$ cat src/rtl/axibram_rd_stream_dev_pkg.sv
// Shared constants for the memory-side read device: region decode and the
// layout of internal status word 0.
package axibram_rd_stream_dev_pkg;

   localparam int unsigned DATA_W           = 32;
   localparam int unsigned STATUS0_IDX      = 0;
   localparam int unsigned STATUS0_OVF_BIT  = 31;
   localparam int unsigned STATUS0_FILL_LSB = 0;

   // The top word-address bit selects the stream window over the status window.
   function automatic int unsigned region_bit(input int unsigned address_bits);
      return address_bits - 1;
   endfunction

endpackage

$ cat src/rtl/axibram_rd_stream_dev_fifo.sv
// Single-clock show-ahead FIFO; the caller guarantees no push when full
// (unless popping the same cycle) and no pop when empty.
module fifo_same_clock #(
   parameter int unsigned DATA_WIDTH = 32,
   parameter int unsigned DATA_DEPTH = 4
) (
   input  logic                  clk,
   input  logic                  rst,
   input  logic                  we,
   input  logic                  re,
   input  logic [DATA_WIDTH-1:0] data_in,
   output logic [DATA_WIDTH-1:0] data_out,
   output logic                  nempty,
   output logic                  full
);

   localparam int unsigned DEPTH = 1 << DATA_DEPTH;

   logic [DATA_WIDTH-1:0] mem [DEPTH];
   logic [DATA_DEPTH:0]   wr_ptr;
   logic [DATA_DEPTH:0]   rd_ptr;

   // Extra pointer bit distinguishes full from empty when the indices match.
   assign nempty   = (wr_ptr != rd_ptr);
   assign full     = (wr_ptr[DATA_DEPTH] != rd_ptr[DATA_DEPTH]) &&
                     (wr_ptr[DATA_DEPTH-1:0] == rd_ptr[DATA_DEPTH-1:0]);
   assign data_out = mem[rd_ptr[DATA_DEPTH-1:0]];

   always_ff @(posedge clk) begin
      if (rst) begin
         wr_ptr <= '0;
         rd_ptr <= '0;
      end else begin
         if (we) wr_ptr <= wr_ptr + (DATA_DEPTH+1)'(1);
         if (re) rd_ptr <= rd_ptr + (DATA_DEPTH+1)'(1);
      end
   end

   always_ff @(posedge clk) begin
      if (we) mem[wr_ptr[DATA_DEPTH-1:0]] <= data_in;
   end

endmodule

$ cat src/rtl/axibram_rd_stream_dev.sv
// Read-side memory device behind the AXI read bridge: a live status window and
// a streaming window that pops a FIFO fed by a producer without backpressure.
module axibram_rd_stream_dev
   import axibram_rd_stream_dev_pkg::*;
#(
   parameter int unsigned ADDRESS_BITS      = 10,
   parameter int unsigned FIFO_DEPTH_LOG2   = 4,
   parameter int unsigned STATUS_WORDS_LOG2 = 3
) (
   input  logic                                      aclk,
   input  logic                                      rst,
   input  logic [ADDRESS_BITS-1:0]                   pre_araddr,
   input  logic                                      start_burst,
   output logic                                      dev_ready,
   input  logic [ADDRESS_BITS-1:0]                   bram_raddr,
   input  logic                                      bram_ren,
   input  logic                                      bram_regen,
   output logic [31:0]                               bram_rdata,
   input  logic [31:0]                               s_data,
   input  logic                                      s_we,
   input  logic [32*(2**STATUS_WORDS_LOG2)-1:0]      status_in,
   output logic [FIFO_DEPTH_LOG2:0]                  fifo_fill,
   output logic                                      overflow
);

   localparam int unsigned FILL_W  = FIFO_DEPTH_LOG2 + 1;
   localparam int unsigned SEL_BIT = region_bit(ADDRESS_BITS);

   logic                         sel_stream_r;
   logic [DATA_W-1:0]            stage1;
   logic [DATA_W-1:0]            fifo_head;
   logic                         fifo_nempty;
   logic                         fifo_full;
   logic                         pop;
   logic                         push;
   logic                         ovf_event;
   logic                         ovf_clear;
   logic [STATUS_WORDS_LOG2-1:0] status_idx;
   logic [DATA_W-1:0]            status0;
   logic [DATA_W-1:0]            selected;
   logic                         unused_bits;

   // Registered-only path: start_burst depends on this, so no input may feed it.
   assign dev_ready = sel_stream_r ? fifo_nempty : 1'b1;

   assign pop        = bram_ren & sel_stream_r & fifo_nempty;
   assign push       = s_we & (~fifo_full | pop);
   assign ovf_event  = s_we & fifo_full & ~pop;
   assign status_idx = bram_raddr[STATUS_WORDS_LOG2-1:0];
   assign ovf_clear  = bram_ren & ~sel_stream_r &
                       (status_idx == STATUS_WORDS_LOG2'(STATUS0_IDX));

   assign unused_bits = ^{pre_araddr[SEL_BIT-1:0],
                          bram_raddr[ADDRESS_BITS-1:STATUS_WORDS_LOG2],
                          status_in[DATA_W-1:0]};

   always_comb begin
      status0 = '0;
      status0[STATUS0_FILL_LSB +: FILL_W] = fifo_fill;
      status0[STATUS0_OVF_BIT]            = overflow;
   end

   // Stream beats take the FIFO head (0 if popped while empty); status beats index the window.
   always_comb begin
      selected = '0;
      if (sel_stream_r) begin
         if (fifo_nempty) selected = fifo_head;
      end else if (status_idx == STATUS_WORDS_LOG2'(STATUS0_IDX)) begin
         selected = status0;
      end else begin
         selected = status_in[{status_idx, 5'b00000} +: DATA_W];
      end
   end

   fifo_same_clock #(
      .DATA_WIDTH (DATA_W),
      .DATA_DEPTH (FIFO_DEPTH_LOG2)
   ) i_fifo (
      .clk      (aclk),
      .rst      (rst),
      .we       (push),
      .re       (pop),
      .data_in  (s_data),
      .data_out (fifo_head),
      .nempty   (fifo_nempty),
      .full     (fifo_full)
   );

   always_ff @(posedge aclk) begin
      if (rst) begin
         sel_stream_r <= 1'b0;
         stage1       <= '0;
         bram_rdata   <= '0;
         fifo_fill    <= '0;
         overflow     <= 1'b0;
      end else begin
         if (start_burst) sel_stream_r <= pre_araddr[SEL_BIT];
         if (bram_ren)    stage1       <= selected;
         if (bram_regen)  bram_rdata   <= stage1;
         if (push && !pop)      fifo_fill <= fifo_fill + FILL_W'(1);
         else if (pop && !push) fifo_fill <= fifo_fill - FILL_W'(1);
         // A drop in the same cycle as the clearing read keeps the flag set.
         if (ovf_event)      overflow <= 1'b1;
         else if (ovf_clear) overflow <= 1'b0;
      end
   end

endmodule

$ cat config.mk
export PLATFORM = asap7
export DESIGN_NAME = axibram_rd_stream_dev
export DESIGN_NICKNAME = d
export VERILOG_FILES = /design/src/rtl/axibram_rd_stream_dev_pkg.sv /design/src/rtl/axibram_rd_stream_dev_fifo.sv /design/src/rtl/axibram_rd_stream_dev.sv
export SDC_FILE = /design/constraint.sdc
export NUM_CORES = 1
export LEC_CHECK = 0
export ABC_AREA = 1
export BUFFER_PORTS_ARGS = -buffer_cell BUFx4_ASAP7_75t_R
export CAP_MARGIN = 15
export CORE_MARGIN = 1.5
export CORE_UTILIZATION = 60
export CORNER = TC
export DETAILED_ROUTE_END_ITERATION = 7
export PLACE_DENSITY = 0.89
export SETUP_SLACK_MARGIN = 30.0
export SYNTH_ARGS = -nofsm -noshare
export SYNTH_HDL_FRONTEND = slang
export SYNTH_HIERARCHICAL = 1
export SYNTH_MINIMUM_KEEP_SIZE = 0
export SYNTH_SLANG_ARGS = --single-unit
export TNS_END_PERCENT = 50
$ cat constraint.sdc
# times in ps, capacitances in fF
create_clock -name aclk -period 1260 [get_ports aclk]
set_clock_uncertainty 15 [all_clocks]
set_input_delay 252 -clock aclk [delete_from_list [all_inputs] [get_ports aclk]]
set_output_delay 252 -clock aclk [all_outputs]
set_load 5 [all_outputs]
Word-level counts from Yosys, hierarchy flattened --
Memories as Yosys holds them, arrays and structs flattened. A register that Yosys moved wholly into a read port is not among the register bits. Cells that the tools add are included.
Cells by class: reductions and logical operators 8, add/subtract/negate cells 4, equality and inequality tests 3, shifts and indexed selects 1, bitwise logic cells 11, mux-type cells 12
Operators with widths (count):
- variable part select 256 x 9 -> 32 bit | 1
- 2-to-1 mux 32 bit | 3
- adder 5 x 1 -> 5 bit (second input constant) | 3
- 2-to-1 mux 5 bit | 2
- 2-to-1 mux 4 bit | 2
- AND 1 bit | 7
- 2-to-1 mux 1 bit | 5
- != test 5 bit | 1
- subtractor 5 x 1 -> 5 bit (second input constant) | 1
- == test 4 bit | 1
- nonzero test 2 bit | 2
- logical AND 1 bit | 3
- zero test 3 bit | 1
- NOT 1 bit | 3
- zero test 1 bit | 2
- != test 1 bit | 1
- OR 1 bit | 1
Word-level totals: word-level logic and storage cells 47, input bits 314, memory bits (writable) 512, memories 1, register bits after elaboration 81
Memories:
- i_fifo.mem | depth 16, width 32, rd ports 1, clocked after Yosys merged registers in 1, write ports 1, line axibram_rd_stream_dev_fifo.sv:19 | logic [DATA_WIDTH-1:0] mem [DEPTH];

Longest topological paths before layout --
Gate-level depths: netlist of run 1.
depth in word-level cells 9, depth in mapped cells 16, gate-level depth less buffers 14

Modules after synthesis --
The synthesis of run 1 kept the hierarchy.
Modules (own cells, without submodules):
- fifo_same_clock | sequential area each 153.382 sq um, cells an instance 2819, area each 373.933 sq um, instances 1
- axibram_rd_stream_dev | sequential area each 20.704 sq um, cells an instance 695, area each 83.704 sq um, instances 1

Worst setup path after synthesis of run 1 --
No wires, ideal clock.
path kind in2reg, start in bram_ren, end mem i_fifo.mem[11][23], library setup time 18.0 ps, buffers on the path 4, cell stages on the path 11, setup slack 706.4 ps, data arrival time 520.7 ps, data required time 1227.0 ps, cells stage by stage BUFx12f > NAND2x2 > INVx3 > BUFx3 > OA21x2 > AND3x1 > BUFx3 > NAND2x2 > BUFx4f > NAND2x1 > OA21x2
On the way: cells in the longest elaborated chain, start to end 6
Ends and longest elaborated chain:
- start: declaration | line axibram_rd_stream_dev.sv:16 | input logic bram_ren,
- AND 1 bit (2 in series) | line axibram_rd_stream_dev.sv:46 | assign pop = bram_ren & sel_stream_r & fifo_nempty;
- via pop | line axibram_rd_stream_dev.sv:34 | logic pop;
- OR 1 bit | line axibram_rd_stream_dev.sv:47 | assign push = s_we & (~fifo_full | pop);
- AND 1 bit | line axibram_rd_stream_dev.sv:47
- via push | line axibram_rd_stream_dev.sv:35 | logic push;
- 2-to-1 mux 1 bit | line axibram_rd_stream_dev_fifo.sv:40 | if (we) mem[wr_ptr[DATA_DEPTH-1:0]] <= data_in;
- 2-to-1 mux 1 bit (implied by the code) | line axibram_rd_stream_dev_fifo.sv:40
- end: declaration | line axibram_rd_stream_dev_fifo.sv:19
The timed path passes the listed nets, and every way through them passes these cells.

Final worst setup path of run 1 --
start reg i_fifo.wr_ptr[1], end mem i_fifo.mem[9][20]
On the way: elaborated cells between the ends (all ways) 9
RTL lines:
- start: declaration | line axibram_rd_stream_dev_fifo.sv:20 | logic [DATA_DEPTH:0] wr_ptr;
- start signal: assignment | line axibram_rd_stream_dev_fifo.sv:34 | if (we) wr_ptr <= wr_ptr + (DATA_DEPTH+1)'(1);
- != test 5 bit | line axibram_rd_stream_dev_fifo.sv:24 | assign nempty = (wr_ptr != rd_ptr);
- via fifo_nempty | line axibram_rd_stream_dev.sv:32 | logic fifo_nempty;
- AND 1 bit | line axibram_rd_stream_dev.sv:46
- OR 1 bit | line axibram_rd_stream_dev.sv:47
- AND 1 bit | line axibram_rd_stream_dev.sv:47
- via push | line axibram_rd_stream_dev.sv:35
- 2-to-1 mux 1 bit | line axibram_rd_stream_dev_fifo.sv:40
- 2-to-1 mux 1 bit (implied by the code) | line axibram_rd_stream_dev_fifo.sv:40
The timed path passes the listed nets, and every way through them passes these cells.

==> results of run 1 <==
-- registers in the layout (all words and copies together), names as in the netlist, named ones only --
signal         flops
overflow           1
bram_rdata        32
i_fifo/wr_ptr      5
i_fifo/rd_ptr      5
stage1            32
fifo_fill          5
sel_stream_r       1
i_fifo/mem       512
-- critical path: cells and delay by family (launching register included) --
kind | cells | cell delay (ps)
and+or+nand+nor | 7 | 352
DFF | 1 | 78
buffers and inverters | 4 | 169
AOI/OAI and AO/OA | 2 | 80
xor gates and xnor gates | 1 | 45
-- area by class of cell --
| class | instances | share of cell area |
|---|---|---|
| inverter | 140 | 0.0134 |
| timing repair buffer | 333 | 0.0699 |
| tap | 253 | 0.0152 |
| multi-input combinational | 2476 | 0.514 |
| clock buffer | 46 | 0.0264 |
| clock inverter | 10 | 0.00288 |
| sequential | 597 | 0.359 |
-- per-stage QoR --
step | util | total power [mW] | hold slack [ps] | instance area, µm² | setup slack, ps
after floorplan | - | 0.902 | 44.5 | 458 | 706
after global placement | 0.626 | 0.945 | 47.2 | 471 | 399
after detailed placement | 0.626 | 0.948 | 49.6 | 471 | 398
after CTS | 0.645 | 1.35 | 49.4 | 485 | 490
after global routing | 0.645 | 1.37 | 51.4 | 485 | 452
final | 0.645 | 1.35 | 49.9 | 485 | 472
-- Yosys cell counts --
cell type	count	area share
NOR2x1	136	0.026
BUFx12f	8	0.0046
OA21x2	567	0.13
NOR2x2	5	0.0016
NAND2x2	17	0.0054
NAND2x1	769	0.15
OA211x2	33	0.0084
BUFx4	7	0.0016
INVx2	9	0.0011
OR3x1	6	0.0011
AO22x1	10	0.0029
AO21x1	132	0.025
BUFx5	1	0.00025
BUFx2	163	0.026
AOI22x1	27	0.0086
AND3x1	39	0.0075
OAI21x1	209	0.053
DFFHQNx1	597	0.38
XOR2x2	5	0.0018
OR4x1	1	0.00022
FAx1	2	0.00089
AND2x2	57	0.011
AOI21x1	452	0.12
XNOR2x2	1	0.00035
INVx3	2	0.00032
OR2x2	5	0.00096
BUFx6f	36	0.011
BUFx4f	10	0.0025
BUFx3	76	0.015
AOI211x1	1	0.00038
NAND3x1	2	0.00070
INVx4	1	0.00019
INVx1	128	0.012
-- power groups by stage --
stage | clock, mW | sequential [mW] | combinational [mW]
CTS | 0.416 | 0.684 | 0.247
global placement | 0 | 0.702 | 0.243
detailed placement | 0 | 0.702 | 0.246
floorplan | 0 | 0.698 | 0.204
global route | 0.431 | 0.684 | 0.259
finish | 0.416 | 0.683 | 0.248
-- metal layers --
metal / vias up / wire length, µm / track usage
M3: 2084 / 4740 / 0.249
M4: 314 / 1210 / 0.0237
M7: - / 0 / 0
M2: 17100 / 3530 / 0.301
M1: 11800 / - / -
M6: 0 / 0 / 0
M5: 2 / 540 / 0.0334
-- worst min path at each step --
stage	startpoint	to	slack (ps)	cells after the start
floorplan	i_fifo/wr_ptr[4]$_SDFFE_PP0P_	i_fifo/wr_ptr[4]$_SDFFE_PP0P_	44	1
global placement	i_fifo/wr_ptr[4]$_SDFFE_PP0P_	i_fifo/wr_ptr[4]$_SDFFE_PP0P_	47	1
detailed placement	i_fifo/wr_ptr[4]$_SDFFE_PP0P_	i_fifo/wr_ptr[4]$_SDFFE_PP0P_	50	1
CTS	i_fifo/wr_ptr[4]$_SDFFE_PP0P_	i_fifo/wr_ptr[4]$_SDFFE_PP0P_	49	1
global route	i_fifo/mem[13][16]$_DFFE_PP_	i_fifo/mem[13][16]$_DFFE_PP_	51	2
finish	i_fifo/mem[13][16]$_DFFE_PP_	i_fifo/mem[13][16]$_DFFE_PP_	50	2
-- logic make-up (layout without fill, tap and decap cells) --
family,after synthesis,in the layout,synth area share
AO/OA/AOI/OAI,1431,1431,0.340
AND/OR/NAND/NOR,1037,1037,0.201
buffers and inverters,441,529,0.0748
adder cells (fa/ha/maj),2,2,0.000892
flip-flops,597,597,0.380
XOR/XNOR,6,6,0.00210
==> flow_summary.toml, run 1 <==
[timing]
setup_tns_ps = 0
relSlewSlack = 0.0321
max_freq_mhz = 1270
layout_min_cycle_time_ps = 788
worst_pin_slew_ps = 310
final-setup-viol-count = 0
finalHoldViolCount = 0
rsz0062_at_grt = "no"
drv_slew = 0
post-route-period-util = 0.626

[power_and_ir_drop]
internal-power_mw = 0.988
p_per_area_nw_per_um2 = 2770
sequentialPowerShare = 0.507
power_frac_comb = 0.184
switching_share = 0.266
pwr-share-clk = 0.309
p_leak_nw = 466
peakVddDrop_v = 0.00156
switchingPower_mw = 0.359

[setup_path]
crit_path_frequent_cell = "NAND2x1"
r2r_start = "i_fifo/wr_ptr[1]$_SDFFE_PP0P_"
critPathLaunchType = "register"
worstSetupStartpoint = "i_fifo/wr_ptr[1]$_SDFFE_PP0P_"
crit_chain = "XOR2x2, OR4x1, INVx1, NAND2x1, INVx2, NOR2x1, NAND2x2, INVx3, OA21x2, AND3x1, NAND2x1, BUFx3, NAND2x1, OA21x2"
end_kind = "register"
r2r_end = "i_fifo/mem[9][20]$_DFFE_PP_"
crit_end = "i_fifo/mem[9][20]$_DFFE_PP_"
cpPeakStageDelay_ps = 132
rr_worst_depth = 14
worstPathRequired_ps = 1330
crit_fanout = 38
cp.arrival_ps = 858
crit_type = "reg -> reg"
regToRegSetupSlack_ps = 472
crit_slowest_cell = "NAND2x1"

[global_route]
track_usage = 0.124
grt_max_degree = 135
grt-ovfl-total = 0
grt_pass1_vias = 27600
grt_pass1_wl_um = 15100

[finish]
final_nets = 3895
fin_cells = 3855
antenna_cells = 0
layout_common_cells = "NAND2x1, DFFHQNx1, OA21x2"
multi_input_area_um2 = 249
num-fill-cells = 3646
area_growth_pct = 6.09
seq_area_um2 = 174
final_common_cell = "NAND2x1"
layout-drive-gt1-share = 0.305

[logic_synthesis]
netlist_instances = 3514
ys_warn_count = 33
synth_seq_cells = 597
syn_area_um2 = 458
ys_seq_area_frac = 0.380
syn-num-nets = 3830
post_synth_num_cell_types = 33
synth.avg_cell_area_um2 = 0.130

[floorplan]
coreArea_um2 = 752
initial_core_util = 0.608
die_h_um = 30.6
io_pins = 353
die_w_um = 30.6
dieArea_um2 = 937
rows = 101

[outcome]
status = "complete, no violations"

[place]
place.gp.congestion = 0.588
dpl.cell_count = 3799
hpwl_um = 6340
io_buffers = 304

[routing]
wl_per_cell_um = 2.60
dr_total_vias = 31300
drc = 0
dr.pass1.iters = 4
first_iter_violations = 589
wl_um = 10000
routed_via_density = 8.13
drtAntennaViolNets = 0

[clock_tree]
h-tree-depth = 1
insertion_delay_ps = 104
cts_setup_buffers = 0
cts_buffers = 31
cts_resized = 0
root_buffer = "BUFx8"
clkTransAtPathRegs_ps = 20
clock_path_buffers = 3
clock_sinks = 597
cts_tree = "built"
ctsHoldBuffers = 0

[worst_hold_path]
hold_path_class = "reg -> reg"

[run]
max_cap_viol_count = 0
Note: power is estimated with default switching activity, not from simulation.
==> run 2, diff against run 1 <==
ABC_AREA = 0   (was 1)
CORE_UTILIZATION = 54   (was 60)
PLACE_DENSITY = 0.86   (was 0.89)
clock period = 640 ps   (was 1260 ps; I/O delays follow)
==> flow_summary.toml, run 2 <==
[power_and_ir_drop]
sequentialPowerShare = 0.510
p_leak_nw = 439
internal-power_mw = 1.95
switchingPower_mw = 0.638
power_frac_comb = 0.177
pwr-share-clk = 0.313
switching_share = 0.246
p_per_area_nw_per_um2 = 5620
power.total_mw = 2.59
peakVddDrop_v = 0.00316

[clock_tree]
clkTransAtPathRegs_ps = 21
cts_tree = "built"
root_buffer = "BUFx8"
cts_setup_buffers = 0
ctsHoldBuffers = 0
clock_sinks = 597
h-tree-depth = 1
insertion_delay_ps = 106
cts_buffers = 30
clock_path_buffers = 3
cts_resized = 0

[finish]
final_nets = 3833
final_common_cell = "DFFHQNx1"
antenna_cells = 0
area_growth_pct = 5.69
layout-drive-gt1-share = 0.311
layout_common_cells = "DFFHQNx1, AO21x1, NAND2x1"
num-fill-cells = 3815
largest_reg_flops = 512

[global_route]
grt_pass1_vias = 27300
track_usage = 0.115
grt-ovfl-total = 0
grt_max_degree = 97
grt_pass1_wl_um = 14800

[setup_path]
worstPathRequired_ps = 716
crit_chain = "XNOR2x2, AND4x1, NAND2x1, INVx1, OR3x1, INVx2, OA21x2, AND3x4, AND3x1, BUFx3, NOR2x1, AO21x1"
crit_type = "reg -> reg"
crit_fanout = 40
cpPeakStageDelay_ps = 88
crit_slowest_cell = "DFFHQNx1"
cp.arrival_ps = 636
end_kind = "register"
critPathLaunchType = "register"

[floorplan]
dieArea_um2 = 987
die_w_um = 31.4
die_h_um = 31.4
coreArea_um2 = 798
io_pins = 353
rows = 104
initial_core_util = 0.547

[logic_synthesis]
synth_seq_cells = 597
synth_area_leaders = "DFFHQNx1, AO21x1, OA211x2, NAND2x1, NOR2x1"
ys_warn_count = 33
synthTopCellsByCount = "DFFHQNx1, AO21x1, NAND2x1, INVx1, OA211x2"
ys_seq_area_frac = 0.399
yosysMostFrequentCell = "DFFHQNx1"
syn-num-nets = 3754
synth_largest_area_cell = "DFFHQNx1"
post_synth_num_cell_types = 38
synth.avg_cell_area_um2 = 0.127
synthArstFlopShare = 0
synthFlopType = "DFFHQNx1"
syn_area_um2 = 436
netlist_instances = 3438
synth_top_area_frac = 0.399

[routing]
wl_m3_um = 4540
first_iter_violations = 1079
wl_per_cell_um = 2.61
wl_m4_um = 1370
wl_um = 9920
drtAntennaViolNets = 0
dr_total_vias = 30900
m2_length_um = 3480
dr.pass1.iters = 4
routed_via_density = 8.13
drc = 0

[timing]
finalHoldViolCount = 0
relSlewSlack = 0.275
rsz0062_at_grt = "no"
worst_pin_slew_ps = 232
layout_min_cycle_time_ps = 560
post-route-period-util = 0.875
setup_tns_ps = 0
max_freq_mhz = 1790
fin_ws_ps = 80.2
final-setup-viol-count = 0
drv_slew = 0

[place]
place.gp.congestion = 0.614
hpwl_um = 6480
io_buffers = 304
place_ws_ps = 88.2

[outcome]
status = "complete, no violations"

[worst_hold_path]
hold_path_class = "in -> reg"

[run]
max_cap_viol_count = 0
-- run 2: cells by family (layout without fill, tap and decap cells) --
group	count (synthesis)	count (layout)	share of synthesized area
xor gates and xnor gates	11	11	0.00405
DFF	597	597	0.399
and+or+nand+nor	1028	1028	0.213
adders and majority gates	2	2	0.000936
AOI/OAI and AO/OA	1115	1115	0.269
buffers and inverters	685	788	0.114
-- run 2: final timing paths --
check / startpoint / end / slack (ps) / cells past startpoint
setup / recovery: i_fifo/wr_ptr[0]$_SDFFE_PP0P_ / i_fifo/mem[1][22]$_DFFE_PP_ / 80 / 12
hold / removal: rst / stage1[31]$_SDFFE_PP0P_ / 44 / 2
setup reg to reg: i_fifo/wr_ptr[0]$_SDFFE_PP0P_ / i_fifo/mem[1][22]$_DFFE_PP_ / 80 / 12
hold reg to reg: i_fifo/mem[2][14]$_DFFE_PP_ / i_fifo/mem[2][14]$_DFFE_PP_ / 50 / 2
-- run 2: power groups by stage --
stage | logic (mW) | clock network (mW) | registers, mW
after floorplan | 0.369 | 0 | 1.35
after global placement | 0.448 | 0 | 1.36
after detailed placement | 0.453 | 0 | 1.36
after CTS | 0.455 | 0.810 | 1.32
after global routing | 0.477 | 0.838 | 1.32
final | 0.459 | 0.811 | 1.32
-- run 2: critical path: cells and delay by family (launching register included) --
family / cells / cell delay [ps]
AND/OR/NAND/NOR: 6 / 211
flip-flops: 1 / 88
buffers and inverters: 3 / 86
AO/OA/AOI/OAI: 2 / 68
XOR/XNOR: 1 / 49
-- run 2: final cells by class --
class	instances	area, µm²	share of cell area
clock buffers	46	12.7	0.0277
clock inverters	10	0.846	0.00183
inverters	369	16.3	0.0353
multi-input cells	2156	212	0.461
flip-flops and latches	597	174	0.378
well taps	261	7.61	0.0165
repair buffers	363	36.8	0.0799
-- run 2: layer usage --
layer | global-route usage | share of wire | vias up
M1 | - | - | 11800
M2 | 0.278 | 0.35 | 16500
M3 | 0.220 | 0.46 | 2335
M4 | 0.0262 | 0.14 | 346
M5 | 0.0369 | 0.053 | 2
M6 | 0 | 0.00010 | 0
M7 | 0 | 0 | -
-- run 2: metrics by stage --
stage	hold slack, ps	utilization	cells	instance area (µm²)
finish	43.6	0.578	3802	461
global route	42.3	0.578	3802	461
CTS	39.4	0.578	3802	461
detailed placement	49.9	0.561	3746	447
global placement	49.8	0.561	3746	447
floorplan	48.6	-	3438	436
